`src/rtl/bunny_game_ctrl.sv`:
```
// Whack-a-bunny game controller: latches the target hole from the position
// counter, scores guesses in BCD, tracks lives and drives the 16-LED hole display.
module bunny_game_ctrl #(
    parameter int ROUND_CYCLES = 64,
    parameter int FLASH_CYCLES = 8,
    parameter int LIVES        = 3
) (
    input  logic        clk,
    input  logic        rst_n,
    input  logic        start,
    input  logic [3:0]  pos,
    input  logic        guess_valid,
    input  logic [3:0]  guess,
    output logic [15:0] bunny_led,
    output logic [7:0]  score_bcd,
    output logic [1:0]  lives,
    output logic        hit_pulse,
    output logic        miss_pulse,
    output logic        game_over,
    output logic [2:0]  state
);

    localparam int TW = (ROUND_CYCLES > 2) ? $clog2(ROUND_CYCLES) : 1;
    localparam int FW = (FLASH_CYCLES > 1) ? $clog2(FLASH_CYCLES) : 1;
    localparam logic [TW-1:0] TIMER_INIT = TW'(ROUND_CYCLES - 1);
    localparam logic [FW-1:0] FLASH_INIT = FW'(FLASH_CYCLES - 1);
    localparam logic [1:0]    LIVES_INIT = 2'(LIVES);

    typedef enum logic [2:0] {
        S_IDLE = 3'd0,
        S_PLAY = 3'd1,
        S_HIT  = 3'd2,
        S_MISS = 3'd3,
        S_OVER = 3'd4
    } state_t;

    state_t        state_q, state_d;
    logic [3:0]    target_q, target_d;
    logic [TW-1:0] timer_q, timer_d;
    logic [FW-1:0] flash_q, flash_d;
    logic [7:0]    score_q, score_d;
    logic [1:0]    lives_q, lives_d;
    logic [15:0]   led_q, led_d;
    logic          hit_q, hit_d;
    logic          miss_q, miss_d;
    logic          game_over_q, game_over_d;

    // Two-digit BCD increment that sticks at 99.
    function automatic logic [7:0] bcd_inc(input logic [7:0] v);
        if (v == 8'h99)
            return v;
        else if (v[3:0] == 4'd9)
            return {v[7:4] + 4'd1, 4'd0};
        else
            return {v[7:4], v[3:0] + 4'd1};
    endfunction

    always_comb begin
        state_d     = state_q;
        target_d    = target_q;
        timer_d     = timer_q;
        flash_d     = flash_q;
        score_d     = score_q;
        lives_d     = lives_q;
        led_d       = led_q;
        hit_d       = 1'b0;
        miss_d      = 1'b0;
        game_over_d = game_over_q;

        case (state_q)
            S_IDLE, S_OVER: begin
                if (start) begin
                    state_d     = S_PLAY;
                    score_d     = 8'h00;
                    lives_d     = LIVES_INIT;
                    target_d    = pos;
                    timer_d     = TIMER_INIT;
                    led_d       = 16'h0001 << pos;
                    game_over_d = 1'b0;
                end
            end
            S_PLAY: begin
                // A guess on the final timer cycle wins over the timeout.
                if (guess_valid && (guess == target_q)) begin
                    state_d = S_HIT;
                    hit_d   = 1'b1;
                    score_d = bcd_inc(score_q);
                    led_d   = 16'hFFFF;
                    flash_d = FLASH_INIT;
                end else if (guess_valid || (timer_q == '0)) begin
                    state_d = S_MISS;
                    miss_d  = 1'b1;
                    lives_d = lives_q - 2'd1;
                    led_d   = 16'h0000;
                    flash_d = FLASH_INIT;
                end else begin
                    timer_d = timer_q - TW'(1);
                end
            end
            S_HIT, S_MISS: begin
                if (flash_q == '0) begin
                    if ((state_q == S_MISS) && (lives_q == 2'd0)) begin
                        state_d     = S_OVER;
                        game_over_d = 1'b1;
                        led_d       = 16'h0000;
                    end else begin
                        state_d  = S_PLAY;
                        target_d = pos;
                        timer_d  = TIMER_INIT;
                        led_d    = 16'h0001 << pos;
                    end
                end else begin
                    flash_d = flash_q - FW'(1);
                end
            end
            default: begin
                state_d = S_IDLE;
                led_d   = 16'h0000;
            end
        endcase
    end

    always_ff @(posedge clk or negedge rst_n) begin
        if (!rst_n) begin
            state_q     <= S_IDLE;
            target_q    <= 4'd0;
            timer_q     <= '0;
            flash_q     <= '0;
            score_q     <= 8'h00;
            lives_q     <= 2'd0;
            led_q       <= 16'h0000;
            hit_q       <= 1'b0;
            miss_q      <= 1'b0;
            game_over_q <= 1'b0;
        end else begin
            state_q     <= state_d;
            target_q    <= target_d;
            timer_q     <= timer_d;
            flash_q     <= flash_d;
            score_q     <= score_d;
            lives_q     <= lives_d;
            led_q       <= led_d;
            hit_q       <= hit_d;
            miss_q      <= miss_d;
            game_over_q <= game_over_d;
        end
    end

    assign bunny_led  = led_q;
    assign score_bcd  = score_q;
    assign lives      = lives_q;
    assign hit_pulse  = hit_q;
    assign miss_pulse = miss_q;
    assign game_over  = game_over_q;
    assign state      = state_q;

endmodule

```
`config.mk`:
```
export PLATFORM = ihp-sg13g2
export DESIGN_NAME = bunny_game_ctrl
export DESIGN_NICKNAME = d
export VERILOG_FILES = /design/src/rtl/bunny_game_ctrl.sv
export SDC_FILE = /design/constraint.sdc
export NUM_CORES = 1
export LEC_CHECK = 0
export BUFFER_PORTS_ARGS = -buffer_cell sg13g2_buf_4
export CORE_MARGIN = 20
export CORE_UTILIZATION = 56
export DETAILED_ROUTE_END_ITERATION = 8
export PLACE_DENSITY = 0.79
export SKIP_CTS_REPAIR_TIMING = 1
export SYNTH_ARGS = -nofsm -noshare
export SYNTH_HDL_FRONTEND = slang
export SYNTH_SLANG_ARGS = --single-unit
```
`constraint.sdc`:
```
create_clock -name clk -period 1.55 [get_ports clk]
set_input_delay 0.2325 -clock clk [delete_from_list [all_inputs] [get_ports clk]]
set_output_delay 0.2325 -clock clk [all_outputs]
set_load 0.01 [all_outputs]
```
==> key figures, run 1 <==
Outcome
  – Status: finished clean

Timing
  – Hold Vio Cnt, Final: 0
  – Relative slew slack: 0.9009
  – Max-fanout violation count: 0
  – Setup Total Neg Slack: 0 ns
  – Worst Slack Setup Final: 0.2116 ns
  – Max Freq: 747.2 MHz
  – RSZ-0062 raised after global routing: no
  – Worst Tran Pin Value: 0.2486 ns
  – Setup violators final: 0
  – Clock Skews: 0.006261 ns
  – Final-report max-slew violation count: 0
  – Crit path time final: 1.338 ns
  – Tcrit/Tclk final: 0.8635

Yosys
  – Synthesis Warnings: 1
  – Post-Syn Instances: 238
  – Mapped Nets: 250
  – Share of the synthesized area in the top cell type: 0.5175
  – Avg Cell Area, Syn: 17.90 um2
  – Largest area contributor in the netlist: dfrbpq_1
  – Library cells used by synthesis: 29
  – Area contributors post-synth: dfrbpq_1, mux2_1, o21ai_1, nand2_1, a21oi_1
  – Cell Area, Synth: 4260 um2
  – Sequential fraction of the synthesis area: 0.5175
  – #FFs+latches synth: 45

Final layout
  – Layout Nets: 312
  – Layout area overhead: 18.36%
  – Antenna cell count: 0
  – Share of cells above drive strength 1: 0.1860

Global routing
  – Vias in the first global route: 1,894
  – Largest net degree at the start of global routing: 9
  – First-pass GRT wire length: 12,200 um
  – Gr ovfl total: 0
  – Initial antenna violation count: 0
  – GRT Util Overall: 0.06826

Routing
  – Number of iterations in the first detailed-routing pass: 4
  – WL/cell: 25.36 um
  – DRT iter0 DRCs: 118
  – Vias: 1,867
  – Metal2 WL: 4275 um
  – ANT nets after route: 0
  – Final WL: 7633 um
  – Wire length on Metal4: 145 um
  – Via/cell ratio: 6.203
  – WL Metal3: 3177 um
  – DRC: 0
  – Highest metal used: Metal5

Pwr
  – Peak supply drop: 0.005160 V
  – PnR Total Power: 4.214 mW
  – PwrDens: 835.7 nW/um2
  – Leak: 168.6 nW

CTS
  – H-tree depth: 3
  – Worst-Skew Late Latency: 0.23 ns
  – Max Root-Sink Buffers: 2
  – CTS tree: built
  – Clock root cell: buf_4
  – Num CTS Buffers: 9
  – Clock transition at path regs: 0.04 ns
  – Sink Count: 45

Critical path
  – CP required: 1.66 ns
  – RR Startpoint: timer_q[0]
  – Critical Path Source Type: flop
  – R2R Setup Slk: 0.21 ns
  – Arrival time at the worst endpoint: 1.45 ns
  – CP Capture Type: flop
  – Cell count of the worst reg-to-reg path: 6
  – Critical path type: flop to flop
  – RR Endpoint: bunny_led[12]
  – Crit path max fanout: 7

Floorplan
  – Chip width: 127.2 um
  – Core area: 7225 um2
  – N_taps: 0
  – Die area: 16,180 um2
  – Top Ports: 44
  – Std-Cell Rows: 22
  – Die height: 127.2 um
  – Initial Util: 0.5897

Hold path
  – Worst Hold Class: input port to asynchronous set/reset pin

Flow run
  – Max-Cap Viols: 0

Placed design
  – Port-buffer cells: 43
  – Final HPWL DP: 6189 um
  – Pre-CTS setup slack: 0.1953 ns
  – Gp weighted congestion: 0.4806
## Yosys cell counts (all sizes together)
| cell | instances |
|---|---|
| or3 | 2 |
| nor2b | 6 |
| buf | 9 |
| xnor2 | 4 |
| o21ai | 37 |
| a21o | 3 |
| nand2 | 14 |
| nand2b | 9 |
| nor3 | 5 |
| nand3 | 5 |
| inv | 13 |
| mux2 | 24 |
| and3 | 3 |
| and2 | 6 |
| nand4 | 7 |
| a22oi | 4 |
| nand3b | 6 |
| a21oi | 11 |
| or2 | 3 |
| nor2 | 13 |
| a221oi | 3 |
| nor4 | 3 |
| dfrbpq | 45 |
| or4 | 3 |
## routing by layer
layer | track usage | vias up
Metal5 | 0 | -
Metal2 | 0.1851 | 823
Metal1 | - | 1007
Metal3 | 0.09897 | 34
Metal4 | 0 | 3
## report_power, final
part           switching (mW)  internal [mW]
Sequential              0.204           2.06
Combinational           0.708          0.781
Clock                   0.238          0.219
Total                    1.15           3.06
## metrics by stage
step	hold WS, ns	cells	utilization	instance area [um2]
after global routing	0.1807	301	0.6979	5042
after detailed placement	0.2876	289	0.6775	4895
after CTS	0.1944	301	0.6979	5042
after floorplan	0.2737	238	-	4260
final	0.2094	301	0.6979	5042
after global placement	0.2896	289	0.6775	4895
## critical path, stage by stage (launching register included)
cell and delay (ns):
dfrbpq_1 0.23, nor4_2 0.25, nand2_1 0.09, nand3b_1 0.07, and2_1 0.17, buf_1 0.22, mux2_1 0.20
## placed cells by master (no fill, tap or decap), drive strengths merged
master	netlist	routed
a21oi	11	11
nand3	5	5
nor2b	6	6
inv	13	16
a221oi	3	3
nand2	14	14
or2	3	3
and2	6	6
a22oi	4	4
xnor2	4	4
or3	2	2
or4	3	3
a21o	3	3
nor4	3	3
nand3b	6	6
nand4	7	7
nand2b	9	9
dfrbpq	45	45
and3	3	3
nor3	5	5
mux2	24	24
buf	9	69
o21ai	37	37
nor2	13	13
## layout make-up
class	instances	area, um2
sequential	45	2205
inverter	13	70.76
clock inverter	3	16.33
multi-input combinational	171	1869
fill	345	2183
timing repair buffer	60	751.2
clock buffer	9	130.6
## cell families (layout without fill, tap and decap cells)
kind of cell | after synthesis | count (layout) | share of synthesized area
DFF | 45 | 45 | 0.5175
AOI/OAI and AO/OA | 58 | 58 | 0.1316
xor gates and xnor gates | 4 | 4 | 0.01363
and+or+nand+nor | 85 | 85 | 0.1912
muxes | 24 | 24 | 0.1022
buffers and inverters | 22 | 85 | 0.04387
## how the worst max path moves through the flow
stage,to,cells after the start,slack (ns),from
finish,bunny_led[12],6,0.21,timer_q[0]
global route,bunny_led[2],6,0.07,state[0]
floorplan,state[2],8,0.35,state[0]
CTS,bunny_led[14],6,0.22,timer_q[0]
global placement,bunny_led[13],7,0.22,guess[0]
detailed placement,bunny_led[2],7,0.20,guess[0]
## registers in the layout, indices dropped and copies added, names as in the netlist
name and flops:
bunny_led 16, state 3, hit_pulse 1, timer_q 6
lives 2, flash_q 3, score_bcd 8, miss_pulse 1
target_q 4, game_over 1
No activity file was read; power rests on OpenSTA's default activity.
==> inputs of run 2 (changes only) <==
Settings changed: CORE_ASPECT_RATIO set to 1.75.
==> run 2 against run 1 <==
Via count increased by 4.7%. Die area is 1.7% higher. Global-route usage rose by 0.31 points. Clock skew down 0.0030 ns. Non-clock buffer count grew 3. Sequential share of layout area is 0.28 points lower. Final cell count grew 1.0%. Routed wire length rose by 2.3%. Critical endpoint is now bunny_led[4].
==> key figures, run 2 (same netlist as run 1, synthesis figures left out) <==
Outcome
  – Status: finished clean

Critical path
  – Critical Path Slowest Stage Cell: nor4_2
  – Critical Path Source Type: flop
  – CP Capture Type: flop
  – Crit path max fanout: 8 (+1)
  – Sequence of cells on the critical path: nor4_2, nand2_1, nand3b_1, and2_1, buf_2, mux2_1
  – CP required: 1.66 ns (about the same)
  – Slowest stage delay, CP: 0.25 ns (about the same)
  – Cell count of the worst reg-to-reg path: 6 (unchanged)
  – Arrival time at the worst endpoint: 1.46 ns (about the same)
  – Critical path type: flop to flop

Global routing
  – Vias in the first global route: 1,938 (+2.3%)
  – GRT Util Overall: 0.07135 (+0.003093)
  – Gr ovfl total: 0 (unchanged)
  – Initial antenna violation count: 0 (unchanged)
  – Largest net degree at the start of global routing: 9 (unchanged)
  – First-pass GRT wire length: 12,530 um (+2.7%)

Placed design
  – Inst Count DP: 292 (+1.0%)
  – Pre-CTS setup slack: 0.1882 ns (-0.007118 ns)
  – Port-buffer cells: 43 (unchanged)
  – Final HPWL DP: 6457 um (+4.3%)
  – Gp weighted congestion: 0.5015 (+4.3%)

Timing
  – Worst Slack Setup Final: 0.1994 ns (-0.01218 ns)
  – Relative slew slack: 0.8630 (-0.03783)
  – Final-report max-slew violation count: 0 (unchanged)
  – Setup violators final: 0 (unchanged)
  – Worst Tran Pin Value: 0.3434 ns (+0.09485 ns)
  – Max Freq: 740.4 MHz (-0.90%)
  – Worst hold slack: 0.1971 ns (-0.01228 ns)
  – Hold Vio Cnt, Final: 0 (unchanged)
  – Setup Total Neg Slack: 0 ns (unchanged)
  – Tcrit/Tclk final: 0.8713 (+0.007857)
  – Max-fanout violation count: 0 (unchanged)
  – Crit path time final: 1.351 ns (+0.01218 ns)
  – Clock Skews: 0.003288 ns (-0.002973 ns)
  – RSZ-0062 raised after global routing: no

Floorplan
  – N_taps: 0 (unchanged)
  – Top Ports: 44 (unchanged)
  – Die area: 16,460 um2 (+1.7%)
  – Initial Util: 0.5910 (+0.001336)
  – Chip width: 105.9 um (-17%)
  – Die height: 155.4 um (+22%)
  – Std-Cell Rows: 29 (+32%)
  – Core area: 7209 um2 (-0.23%)

Routing
  – WL/cell: 25.69 um (+1.3%)
  – Final WL: 7811 um (+2.3%)
  – Via/cell ratio: 6.428 (+3.6%)
  – Number of iterations in the first detailed-routing pass: 4 (unchanged)
  – Vias: 1,954 (+4.7%)
  – DRT iter0 DRCs: 127 (+7.6%)
  – ANT nets after route: 0 (unchanged)
  – DRC: 0 (unchanged)

Final layout
  – Share of cells above drive strength 1: 0.1941 (+0.008032)
  – Layout Nets: 315 (+0.96%)
  – Commonest non-fill, non-tap cell in the layout: buf_4
  – Most frequent cells in the layout: buf_4, dfrbpq_1, o21ai_1, mux2_1, inv_1
  – Antenna cell count: 0 (unchanged)
  – Layout area overhead: 19.12%
  – Largest register FFs: 16 (unchanged)
  – Final std cells w/o fill: 304 (+1.0%)

Pwr
  – Sequential share of power: 0.534 (-0.004)
  – Clock network power share: 0.107 (about the same)
  – Gate power share: 0.359 (+0.006)
  – PwrDens: 836.1 nW/um2 (about the same)
  – Sw frac: 0.2754 (+0.002555)
  – Leak: 164.1 nW (-2.7%)
  – Peak supply drop: 0.007871 V (+53%)
  – Net Switching: 1.168 mW (+1.6%)
  – Power Internal: 3.074 mW (+0.34%)

CTS
  – Max Root-Sink Buffers: 2 (unchanged)
  – Num CTS Buffers: 9 (unchanged)
  – CTS tree: built
  – Sink Count: 45 (unchanged)
  – H-tree depth: 3 (unchanged)
  – Clock root cell: buf_4
  – Worst-Skew Late Latency: 0.22 ns (about the same)
  – Clock transition at path regs: 0.04 ns (about the same)

Flow run
  – Max-Cap Viols: 0 (unchanged)

Hold path
  – Worst Hold Class: input port to asynchronous set/reset pin
## run 2: final timing paths
path	start	endpoint	slack [ns]
setup / recovery	timer_q[0]	bunny_led[4]	0.20
hold / removal	rst_n	bunny_led[0]	0.20
setup reg to reg	timer_q[0]	bunny_led[4]	0.20
hold reg to reg	game_over	game_over	0.30
max in group asynchronous	rst_n	timer_q[1]	0.88
min in group clk	pos[0]	target_q[0]	0.22
## run 2: routing by layer
| metal | vias up | GRT usage | wire length [um] |
|---|---|---|---|
| Metal5 | - | 0 | 0 |
| Metal1 | 1019 | - | - |
| Metal3 | 68 | 0.09152 | 2998 |
| Metal2 | 867 | 0.1947 | 4244 |
| Metal4 | 0 | 0.01325 | 568 |
## run 2: power groups by stage
stage	logic (mW)	registers (mW)	clock network, mW
after floorplan	1.03	2.27	0
after detailed placement	1.53	2.29	0
after CTS	1.54	2.27	0.469
after global routing	1.66	2.30	0.518
after global placement	1.50	2.28	0
final	1.52	2.26	0.456
## run 2: layout make-up
class | instances | area (um2)
clock buffer | 9 | 130.6
clock inverter | 3 | 16.33
fill | 353 | 2134
inverter | 13 | 70.76
multi-input combinational | 171 | 1869
sequential | 45 | 2205
timing repair buffer | 63 | 783.8
## run 2: metrics by stage
stage / util / power [mW] / instance area (um2)
6_report: 0.7040 / 4.243 / 5075
5_1_grt: 0.7040 / 4.482 / 5075
4_1_cts: 0.7040 / 4.277 / 5075
3_5_place_dp: 0.6836 / 3.821 / 4928
3_3_place_gp: 0.6836 / 3.786 / 4928
2_1_floorplan: - / 3.302 / 4260
## run 2: critical path: cells and delay by family, from the launching register on
| family | cells | cell delay, ns |
|---|---|---|
| multiplexers | 1 | 0.19 |
| AND/OR/NAND/NOR | 4 | 0.63 |
| flip-flops | 1 | 0.23 |
| buffers and inverters | 1 | 0.19 |
==> inputs of run 3 (changes only) <==
Settings changed: CELL_PAD_IN_SITES_DETAIL_PLACEMENT set to 1, CELL_PAD_IN_SITES_GLOBAL_PLACEMENT set to 1, CORE_MARGIN 20 to 17, CORE_UTILIZATION 56 to 45.
==> run 3 against run 2 <==
Final cell count grew 0.66%. Die area increased by 6.3%. Sequential power is essentially flat. Final area is 0.18% higher. Global-route usage rose by 0.22 points. Core utilization fell by 15 points. Total power grew 0.91%. Highest routed layer unchanged. Clock power grew 4%. Combinational power barely moved. Critical path type unchanged. Register-to-register slack better by 0.02 ns.
==> key figures, run 3 (same netlist as run 1, synthesis figures left out) <==
Final layout
  – Antenna cell count: 0 (unchanged)
  – Most frequent cells in the layout: buf_4, dfrbpq_1, o21ai_1, mux2_1, buf_1
  – Final std cells w/o fill: 306 (+0.66%)
  – Fin area: 5084 um2 (+0.18%)
  – Layout Nets: 317 (+0.63%)
  – Share of cells above drive strength 1: 0.1830 (-0.01107)
  – Final core occ: 0.5586 (-0.1454)
  – Commonest non-fill, non-tap cell in the layout: buf_4
  – Layout area overhead: 19.34%
  – Largest register FFs: 16 (unchanged)

Floorplan
  – Std-Cell Rows: 33 (+14%)
  – Chip width: 107.6 um (+1.5%)
  – Top Ports: 44 (unchanged)
  – Die height: 162.7 um (+4.7%)
  – Core area: 9101 um2 (+26%)
  – Initial Util: 0.4681 (-0.1229)
  – N_taps: 0 (unchanged)
  – Die area: 17,500 um2 (+6.3%)

Timing
  – Clock Skews: 0.006055 ns (+0.002768 ns)
  – Crit path time final: 1.334 ns (-0.01661 ns)
  – Max Freq: 749.6 MHz (+1.2%)
  – Tcrit/Tclk final: 0.8606 (-0.01072)
  – Worst Slack Setup Final: 0.2160 ns (+0.01661 ns)
  – Relative slew slack: 0.8902 (+0.02712)
  – Max-fanout violation count: 0 (unchanged)
  – Hold Vio Cnt, Final: 0 (unchanged)
  – Setup violators final: 0 (unchanged)
  – Final-report max-slew violation count: 0 (unchanged)
  – Worst hold slack: 0.2024 ns (+0.005309 ns)
  – RSZ-0062 raised after global routing: no
  – Setup Total Neg Slack: 0 ns (unchanged)
  – Worst Tran Pin Value: 0.2754 ns (-0.06800 ns)

Outcome
  – Status: finished clean

Pwr
  – Leak: 248.0 nW (+51%)
  – Peak supply drop: 0.005624 V (-29%)
  – Power Internal: 3.083 mW (+0.29%)
  – Clock network power share: 0.110 (+0.003)
  – Sequential share of power: 0.529 (-0.005)
  – Sw frac: 0.2798 (+0.004455)
  – PwrDens: 842.2 nW/um2 (+0.73%)
  – Net Switching: 1.198 mW (+2.5%)
  – Gate power share: 0.361 (+0.002)
  – PnR Total Power: 4.282 mW (+0.91%)

Critical path
  – CP most frequent cell: o21ai_1
  – CP required: 1.66 ns (about the same)
  – R2R Setup Slk: 0.22 ns (+0.02 ns)
  – Critical path type: flop to flop
  – Sequence of cells on the critical path: buf_1, o21ai_1, a22oi_1, nand3b_1, o21ai_1, mux2_1
  – Arrival time at the worst endpoint: 1.45 ns (about the same)
  – Critical Path Sink: bunny_led[6]
  – RR Endpoint: bunny_led[6]
  – Critical Path Source Type: flop
  – Setup crit start: state[1]
  – Critical Path Slowest Stage Cell: a22oi_1
  – RR Startpoint: state[1]
  – Cell count of the worst reg-to-reg path: 6 (unchanged)
  – Slowest stage delay, CP: 0.24 ns (about the same)
  – CP Capture Type: flop
  – Crit path max fanout: 8 (unchanged)

Placed design
  – Final HPWL DP: 6840 um (+5.9%)
  – Inst Count DP: 294 (+0.68%)
  – Placed inst area: 4937 um2 (+0.18%)
  – Port-buffer cells: 43 (unchanged)
  – Pre-CTS setup slack: 0.2020 ns (+0.01387 ns)
  – Gp weighted congestion: 0.5109 (+1.9%)

Routing
  – DRC: 0 (unchanged)
  – Via/cell ratio: 6.324 (-1.6%)
  – Number of iterations in the first detailed-routing pass: 4 (unchanged)
  – Vias: 1,935 (-0.97%)
  – Final WL: 8533 um (+9.2%)
  – ANT nets after route: 0 (unchanged)
  – DRT iter0 DRCs: 92 (-28%)
  – WL/cell: 27.89 um (+8.5%)

CTS
  – H-tree depth: 3 (unchanged)
  – Worst-Skew Late Latency: 0.23 ns (about the same)
  – CTS tree: built
  – Sink Count: 45 (unchanged)
  – Clock root cell: buf_4
  – Num CTS Buffers: 9 (unchanged)
  – Max Root-Sink Buffers: 2 (unchanged)
  – Clock transition at path regs: 0.05 ns (about the same)

Global routing
  – Largest net degree at the start of global routing: 9 (unchanged)
  – Initial antenna violation count: 0 (unchanged)
  – First-pass GRT wire length: 13,790 um (+10%)
  – Gr ovfl total: 0 (unchanged)
  – GRT Util Overall: 0.07355 (+0.002203)
  – Vias in the first global route: 2,081 (+7.4%)

Flow run
  – Max-Cap Viols: 0 (unchanged)

Hold path
  – Worst Hold Class: input port to flop
## run 3: changes by cell type in the layout (fill, tap and decap cells not counted)
cell   delta
buf_2     -3
buf_1     +5
## run 3: cell type report
cell class / instances / area [um2]
Clock buffer: 9 / 130.6
Clock inverter: 3 / 16.33
Fill cell: 626 / 4017
Inverter: 13 / 70.76
Multi-Input combinational cell: 171 / 1869
Sequential cell: 45 / 2205
Timing Repair Buffer: 65 / 792.9
## run 3: how the worst min path moves through the flow
stage / cells after the start / slack, ns / endpoint / startpoint
2_1_floorplan: 1 / 0.27 / timer_q[5] / timer_q[5]
3_3_place_gp: 2 / 0.28 / game_over / game_over
3_5_place_dp: 2 / 0.29 / game_over / game_over
4_1_cts: 2 / 0.18 / target_q[0] / pos[0]
5_1_grt: 2 / 0.17 / target_q[0] / pos[0]
6_report: 2 / 0.20 / target_q[0] / pos[0]
## run 3: critical path, delay by kind of cell, from the launching register on
family                 cells  cell delay (ns)
AO/OA/AOI/OAI              3             0.48
AND/OR/NAND/NOR            1             0.24
multiplexers               1             0.12
flip-flops                 1             0.21
buffers and inverters      1             0.17
## run 3: per-layer routing
metal   GRT usage  wire length (um)
Metal5          0                 0
Metal4   0.002942               247
Metal3     0.1014              3387
Metal2     0.1998              4898
## run 3: power groups by stage
stage          logic (mW)  registers (mW)  clock network, mW
4_1_cts              1.56            2.27              0.491
6_report             1.55            2.26              0.472
3_5_place_dp         1.56            2.29                  0
3_3_place_gp         1.54            2.28                  0
5_1_grt              1.70            2.30              0.543
2_1_floorplan        1.03            2.27                  0
